==> src/rtl/sram_stream_writer.sv <==
// rtl/sram_stream_writer.sv - stream-to-SRAM block writer
// Writes len stream beats to consecutive SRAM addresses from baseAddr, pulses done at the end.
module sram_stream_writer #(
  parameter int ADDR_WIDTH = 10,
  parameter int DATA_WIDTH = 8
) (
  input  logic                  Clk,
  input  logic                  Rst,
  input  logic                  start,
  input  logic [ADDR_WIDTH-1:0] baseAddr,
  input  logic [ADDR_WIDTH:0]   len,
  input  logic                  abort,
  input  logic [DATA_WIDTH-1:0] inData,
  input  logic                  inValid,
  output logic                  inReady,
  output logic [DATA_WIDTH-1:0] wrData,
  output logic [ADDR_WIDTH-1:0] wrAddr,
  output logic                  wrEn,
  output logic                  busy,
  output logic                  done,
  output logic [ADDR_WIDTH:0]   count
);

  typedef enum logic {IDLE, WRITE} state_t;

  localparam logic [ADDR_WIDTH-1:0] PTR_ONE = ADDR_WIDTH'(1);
  localparam logic [ADDR_WIDTH:0]   CNT_ONE = (ADDR_WIDTH + 1)'(1);

  state_t                state_q, state_d;
  logic [ADDR_WIDTH-1:0] ptr_q, ptr_d;
  logic [ADDR_WIDTH:0]   rem_q, rem_d;
  logic [ADDR_WIDTH:0]   count_q, count_d;
  logic [DATA_WIDTH-1:0] wr_data_q, wr_data_d;
  logic [ADDR_WIDTH-1:0] wr_addr_q, wr_addr_d;
  logic                  wr_en_q, wr_en_d;
  logic                  done_q, done_d;

  always_comb begin
    state_d   = state_q;
    ptr_d     = ptr_q;
    rem_d     = rem_q;
    count_d   = count_q;
    wr_data_d = wr_data_q;
    wr_addr_d = wr_addr_q;
    wr_en_d   = 1'b0;
    done_d    = 1'b0;
    case (state_q)
      IDLE: begin
        if (start) begin
          ptr_d   = baseAddr;
          rem_d   = len;
          count_d = '0;
          // A zero-length request completes without ever opening the stream.
          if (len == '0) begin
            done_d = 1'b1;
          end else begin
            state_d = WRITE;
          end
        end
      end
      WRITE: begin
        if (inValid) begin
          wr_data_d = inData;
          wr_addr_d = ptr_q;
          wr_en_d   = 1'b1;
          ptr_d     = ptr_q + PTR_ONE;
          rem_d     = rem_q - CNT_ONE;
          count_d   = count_q + CNT_ONE;
          if (rem_q == CNT_ONE) begin
            state_d = IDLE;
            done_d  = !abort;
          end
        end
        // The beat taken in the abort cycle is still written above.
        if (abort) begin
          state_d = IDLE;
        end
      end
      default: state_d = IDLE;
    endcase
  end

  always_ff @(posedge Clk or posedge Rst) begin
    if (Rst) begin
      state_q   <= IDLE;
      ptr_q     <= '0;
      rem_q     <= '0;
      count_q   <= '0;
      wr_data_q <= '0;
      wr_addr_q <= '0;
      wr_en_q   <= 1'b0;
      done_q    <= 1'b0;
    end else begin
      state_q   <= state_d;
      ptr_q     <= ptr_d;
      rem_q     <= rem_d;
      count_q   <= count_d;
      wr_data_q <= wr_data_d;
      wr_addr_q <= wr_addr_d;
      wr_en_q   <= wr_en_d;
      done_q    <= done_d;
    end
  end

  assign inReady = (state_q == WRITE);
  assign busy    = (state_q == WRITE);
  assign wrData  = wr_data_q;
  assign wrAddr  = wr_addr_q;
  assign wrEn    = wr_en_q;
  assign done    = done_q;
  assign count   = count_q;

endmodule
==> config.mk <==
export PLATFORM = asap7
export DESIGN_NAME = sram_stream_writer
export DESIGN_NICKNAME = d
export VERILOG_FILES = /design/src/rtl/sram_stream_writer.sv
export SDC_FILE = /design/constraint.sdc
export NUM_CORES = 1
export LEC_CHECK = 0
export ABC_AREA = 1
export BUFFER_PORTS_ARGS = -buffer_cell BUFx4_ASAP7_75t_R
export CAP_MARGIN = 15
export CELL_PAD_IN_SITES_DETAIL_PLACEMENT = 0
export CELL_PAD_IN_SITES_GLOBAL_PLACEMENT = 1
export CORE_AREA = 1.5 1.5 12.2 12.4
export CORNER = WC
export DETAILED_ROUTE_END_ITERATION = 7
export DIE_AREA = 0 0 13.7 13.9
export PLACE_DENSITY_LB_ADDON = 0.1
export SKIP_CTS_REPAIR_TIMING = 1
export SLEW_MARGIN = 20
export SYNTH_ARGS = -nofsm -noshare
export SYNTH_HDL_FRONTEND = slang
export SYNTH_SLANG_ARGS = --single-unit
==> constraint.sdc <==
# times in ps, capacitances in fF
create_clock -name Clk -period 340 [get_ports Clk]
set_input_delay 34 -clock Clk [delete_from_list [all_inputs] [get_ports Clk]]
set_output_delay 34 -clock Clk [all_outputs]
set_load 3 [all_outputs]
==> results.json, run 1 <==
{
  "status": "finished, violations left",
  "failed_checks": "negative setup slack",
  "drv_cap": 0,
  "ys_warn_count": 1,
  "grt_max_degree": 44,
  "min_path_cells": 4,
  "reg2regPathDepth": 6,
  "grt_overflow_total": 0,
  "cts.clk_slew.worst_paths_ps": 43,
  "final-setup-viol-count": 20,
  "clk_latency_ps": 86,
  "arrival_ps": 323,
  "cp_slowest_cell": "DFFASRHQNx1",
  "cp_num_cells": 5,
  "initial_utilization_pct": 40.04,
  "synth_cell_types": 32,
  "cp_cell_sequence": "BUFx6f, INVx5, BUFx6f, BUFx6f, BUFx6f",
  "cts-buffers-inserted": 5,
  "place_ws_ps": -29.93,
  "grt_pass1_vias": 3192,
  "fmax_ghz": 2.804,
  "gp_congestion": 0.5164,
  "dp_hpwl_um": 753.7,
  "drc": 0,
  "power_switching_share_pct": 37.66,
  "finalHoldViolCount": 0,
  "whs_endpoint": "rem_q[8]$_DFFE_PP0P_",
  "wl_um": 989,
  "synth_top_cells_by_count": "53 x DFFASRHQNx1, 51 x INVx1, 49 x NOR2x1",
  "ys_seq_area_share_pct": 44.80,
  "max_slew.worst_pin.slew_ps": 115.7,
  "synthCells": 330,
  "period_needed_ps": 356.6,
  "ioPinCount": 67,
  "powerDensity_nw_per_um2": 8694,
  "track_usage_pct": 6.214,
  "ys.flop_type": "DFFASRHQNx1",
  "synth_area_leaders": "DFFASRHQNx1 45%, NOR2x1 9.6%, AO21x1 7.6%, NAND2x1 6.2%, INVx1 5.0%",
  "layout-drive-gt1-share_pct": 38.73,
  "r2r-end": "rem_q[6]$_DFFE_PP0P_",
  "setup.worst_path.start_class": "register",
  "dp_cells": 564,
  "cts_htree_levels": 2,
  "vdd_ir_drop_max_uv": 4994,
  "syn_area_um2": 44.85,
  "slowest_delay_ps": 106,
  "rows": 39,
  "worstSetupPathType": "register to output pin",
  "yosysMostFrequentCell": "DFFASRHQNx1",
  "wl_per_cell_um": 1.608,
  "power_frac_comb_pct": 49.9,
  "crit_fanout": 6,
  "synth_top_area_cell": "DFFASRHQNx1",
  "power_switching_mw": 0.2153,
  "synth_seq_cells": 53,
  "die_h_um": 13.90,
  "portBuffers": 66,
  "totalPowerFinal_mw": 0.5715,
  "via_count": 3503,
  "ant_nets": 0,
  "clock_power_share_pct": 15.2,
  "viasPerCell": 5.696,
  "end_kind": "output pin",
  "power.internal_mw": 0.3556,
  "clock-sinks": 53,
  "min_period_over_period_pct": 104.9,
  "crit_top_cell": "BUFx6f",
  "fin_util_pct": 58.69,
  "power_frac_seq_pct": 34.8,
  "rsz0062_at_grt": "true",
  "drt_pass1_iterations": 2,
  "grt_pass1_wl_mm": 1.565,
  "area_growth_pct": 46.59,
  "layout_setup_ws_ps": -16.64,
  "worst_hold_startpoint": "len[8]",
  "reg2reg_from": "busy$_DFF_PP0_",
  "crit_buf_inv": 5,
  "cts_tree": "done",
  "r2r_setup_slack_ps": -15,
  "synth_top_cell_area_share_pct": 44.80,
  "leakage_nw": 706.1,
  "clockRootBuffer": "BUFx4",
  "skew_ps": 6.058,
  "path_delay_family": "buffers and inverters",
  "async_flop_share_pct": 100.0,
  "cts.path.max_buffers": 2,
  "n_fill_cell": 638,
  "avgSynthCellArea_um2": 0.1359,
  "nNetsFinal": 570,
  "drt-initial-drc-count": 47,
  "slew-limit-headroom_pct": 63.84,
  "hold_class": "input pin to register",
  "required_ps": 306,
  "core_um2": 112.0,
  "fin_cells": 615,
  "die-area_um2": 190.4,
  "diodes": 0,
  "maxSlewViolCount": 0,
  "dieWidth_um": 13.70
}
[stage by stage]
step                      instance area [um^2]  TNS, ps  hold WS (ps)
after CTS                                60.51   -423.4        -36.99
final                                    65.74   -171.9         5.493
after global placement                   59.52   -141.0         66.91
after global routing                     65.74   -531.1         2.185
after detailed placement                 59.52   -199.9         67.75
after floorplan                          47.27   -10.78         43.40
[registers in the layout, summed over array words and instances, names as in the netlist]
name / flops
ptr_q: 10
wrData: 8
rem_q: 11
done: 1
busy: 1
wrAddr: 10
wrEn: 1
count: 11
[cell families (layout without fill, tap and decap cells)]
| group | count (synthesis) | after routing | share of synthesized area (%) |
|---|---|---|---|
| xor gates and xnor gates | 1 | 1 | 0.3576 |
| AOI/OAI and AO/OA | 92 | 92 | 22.27 |
| and+or+nand+nor | 113 | 114 | 24.02 |
| DFF | 53 | 53 | 44.80 |
| buffers and inverters | 70 | 224 | 8.453 |
| other | 1 | 53 | 0.09753 |
[cells in the final DEF (no fill, tap or decap), drive strengths merged]
master / instances
BUF: 169
INV: 55
DFFASRHQN: 53
TIEHI: 53
NOR2: 52
AO21: 39
NAND2: 33
OAI21: 16
AOI21: 11
AND2: 9
OA21: 8
NAND3: 5
OR4: 5
AOI22: 4
OAI22: 4
NOR3: 3
AO32: 3
AOI211: 3
AND3: 3
OR2: 2
OR3: 2
AO221: 2
OA22: 1
AO22: 1
XOR2: 1
[routing by layer]
layer | wire (um) | global-route usage [%] | up-vias | part of all wire (%)
M7 | 0 | 0 | - | 0
M2 | 389 | 13.71 | 1918 | 39
M5 | 31 | 1.736 | 0 | 3.1
M4 | 87 | 2.683 | 31 | 8.8
M6 | 0 | 0 | 0 | 0
M1 | - | - | 1416 | -
M3 | 480 | 12.27 | 138 | 49
[worst register-to-register path, stage by stage, from the launching register on]
cell and delay [ps]:
DFFASRHQNx1 106, BUFx3 42, NOR2x2 30, NOR2x2 48, BUFx6f 44, OR2x2 41, OAI21x1 18
[final cells by class]
cell class / count / area [um^2] / share of cell area [%]
clock buffer: 7 / 0.8894 / 1.353
clock inverter: 1 / 0.1021 / 0.1552
inverter: 54 / 2.493 / 3.792
multi-input combinational: 207 / 21.71 / 33.02
sequential: 53 / 20.09 / 30.56
tap: 78 / 2.274 / 3.460
tie: 53 / 2.318 / 3.526
timing repair buffer: 162 / 15.86 / 24.13
[power by group through the flow]
stage	Sequential, mW	Combinational, mW	Clock (mW)
final	0.199	0.285	0.0870
after global routing	0.202	0.301	0.0932
after CTS	0.199	0.260	0.0895
after detailed placement	0.203	0.259	0
after global placement	0.202	0.258	0
after floorplan	0.207	0.169	0
[worst max-delay path by stage]
stage                       endpoint                 start
3_5_place_dp    ptr_q[4]$_DFFE_PP0P_        busy$_DFF_PP0_
4_1_cts                         busy        busy$_DFF_PP0_
6_report                     inReady        busy$_DFF_PP0_
2_1_floorplan  count[10]$_DFFE_PP0P_  count[3]$_DFFE_PP0P_
5_1_grt                      inReady        busy$_DFF_PP0_
3_3_place_gp    ptr_q[4]$_DFFE_PP0P_        busy$_DFF_PP0_
Power figures use the tool's default switching activity.
==> run 2: changes to the inputs <==
--- a/config.mk
+++ b/config.mk
@@ -6,7 +6,7 @@
 export NUM_CORES = 1
 export LEC_CHECK = 0
 export ABC_AREA = 1
-export BUFFER_PORTS_ARGS = -buffer_cell BUFx4_ASAP7_75t_R
+export BUFFER_PORTS_ARGS = -buffer_cell BUFx2_ASAP7_75t_R
 export CAP_MARGIN = 15
 export CELL_PAD_IN_SITES_DETAIL_PLACEMENT = 0
 export CELL_PAD_IN_SITES_GLOBAL_PLACEMENT = 1
==> run 2 against run 1 <==
Compared with the run above: count of clock-buffer cells in the layout is the same; die area is the same; critical path depth grew 3; hold slack lost 4.1 ps; critical endpoint is now ptr_q[3]$_DFFE_PP0P_; first-iteration DRC count grew 45%; largest power group unchanged; clock power grew 1%; critical path type is now register to register; the flow still finishes with violations (negative setup slack); maximum frequency shrank 2.8%.
==> results.json, run 2 (synthesis gave the netlist of run 1 again) <==
{
  "reg2regPathDepth": 8,
  "cts-buffers-inserted": 5,
  "maxSlewViolCount": 0,
  "dieWidth_um": 13.70,
  "grt_overflow_total": 0,
  "setup.worst_path.start_class": "register",
  "area_growth_pct": 45.35,
  "r2r-end": "ptr_q[3]$_DFFE_PP0P_",
  "clock-sinks": 53,
  "finalHoldViolCount": 0,
  "slew-limit-headroom_pct": 63.11,
  "clk_latency_ps": 87,
  "wl_mm": 1.039,
  "fmax_ghz": 2.725,
  "ioPinCount": 67,
  "cts_tree": "done",
  "dp_cells": 568,
  "slowest_delay_ps": 102,
  "ant_nets": 0,
  "leakage_nw": 657.2,
  "min_path_cells": 4,
  "die_h_um": 13.90,
  "nNetsFinal": 594,
  "reg2reg_from": "busy$_DFF_PP0_",
  "worstSetupPathType": "register to register",
  "arrival_ps": 425,
  "skew_ps": 6.218,
  "hold_class": "input pin to register",
  "drv_cap": 0,
  "grt_pass1_wl_mm": 1.614,
  "max_slew.worst_pin.slew_ps": 118.1,
  "portBuffers": 66,
  "drc": 0,
  "status": "finished, violations left",
  "cp_slowest_cell": "DFFASRHQNx1",
  "clockRootBuffer": "BUFx4",
  "min_period_over_period_pct": 107.9,
  "via_count": 3702,
  "powerDensity_nw_per_um2": 8608,
  "worst_hold_startpoint": "baseAddr[1]",
  "fin_cells": 639,
  "layout-drive-gt1-share_pct": 41.53,
  "drt_pass1_iterations": 4,
  "rsz0062_at_grt": "true",
  "gp_congestion": 0.5315,
  "track_usage_pct": 6.451,
  "core_um2": 112.0,
  "most-common-layout-cells": "146 x BUFx2, 53 x DFFASRHQNx1, 53 x TIEHIx1",
  "dp_hpwl_um": 772.7,
  "place_ws_ps": -33.12,
  "r2r_setup_slack_ps": -27,
  "die-area_um2": 190.4,
  "rows": 39,
  "final_common_cell": "BUFx2",
  "cp_cell_sequence": "BUFx3, INVx4, BUFx6f, NAND2x2, BUFx3, OA21x2, BUFx3, AOI22x1",
  "cts.path.max_buffers": 2,
  "initial_utilization_pct": 40.04,
  "crit_top_cell": "BUFx3",
  "wl_per_cell_um": 1.626,
  "cts_htree_levels": 2,
  "whs_endpoint": "ptr_q[1]$_DFFE_PP0P_",
  "crit_fanout": 6,
  "final-setup-viol-count": 29,
  "vdd_ir_drop_max_uv": 4306,
  "required_ps": 398,
  "period_needed_ps": 367.0,
  "grt_max_degree": 27,
  "drt-initial-drc-count": 68,
  "totalPowerFinal_mw": 0.5611,
  "end_kind": "register",
  "diodes": 0,
  "layout_setup_ws_ps": -27.00,
  "viasPerCell": 5.793,
  "grt_pass1_vias": 3221,
  "cts.clk_slew.worst_paths_ps": 47,
  "failed_checks": "negative setup slack"
}
-- run 2: power by group --
group	internal [mW]	switching [mW]	total [mW]
logic	0.127	0.145	0.273
clock network	0.0399	0.0483	0.0883
registers	0.176	0.0241	0.200
-- run 2: metal layers --
metal  track usage, %  routed length, um  vias to the layer above
M2              14.39                426                     2055
M3              12.55                493                      150
M6                  0                  0                        0
M7                  0                  0                        -
M4              2.724                 84                       33
M5              1.926                 33                        0
M1                  -                  -                     1464
-- run 2: through the flow --
step / hold WS [ps] / TNS [ps] / util, % / area [um^2]
floorplan: 43.40 / -10.78 / - / 47.27
global placement: 70.15 / -132.6 / 51.79 / 58.01
detailed placement: 70.48 / -277.4 / 51.79 / 58.01
CTS: -36.35 / -556.6 / 52.67 / 59.01
global route: -1.063 / -538.6 / 58.19 / 65.19
finish: 1.420 / -268.2 / 58.19 / 65.19
-- run 2: layout make-up --
class / count / area [um^2]
clock buffers: 7 / 0.8894
clock inverters: 1 / 0.1021
fillers: 655 / 46.83
inverters: 54 / 2.479
multi-input cells: 207 / 21.61
flip-flops and latches: 53 / 20.09
well taps: 78 / 2.274
tie cells: 53 / 2.318
repair buffers: 186 / 15.43
-- run 2: critical path: cells and delay by family, from the launching register on --
kind / cells / cell delay, ps
buf+inv: 5 / 154
flops: 1 / 102
compound gates: 2 / 57
simple gates: 1 / 22
-- run 2: worst max-delay path by stage --
| stage | from | endpoint | slack [ps] |
|---|---|---|---|
| 2_1_floorplan | count[3]$_DFFE_PP0P_ | count[10]$_DFFE_PP0P_ | -10 |
| 3_3_place_gp | busy$_DFF_PP0_ | ptr_q[4]$_DFFE_PP0P_ | -24 |
| 3_5_place_dp | busy$_DFF_PP0_ | ptr_q[4]$_DFFE_PP0P_ | -33 |
| 4_1_cts | busy$_DFF_PP0_ | inReady | -64 |
| 5_1_grt | busy$_DFF_PP0_ | inReady | -36 |
| 6_report | busy$_DFF_PP0_ | ptr_q[3]$_DFFE_PP0P_ | -27 |
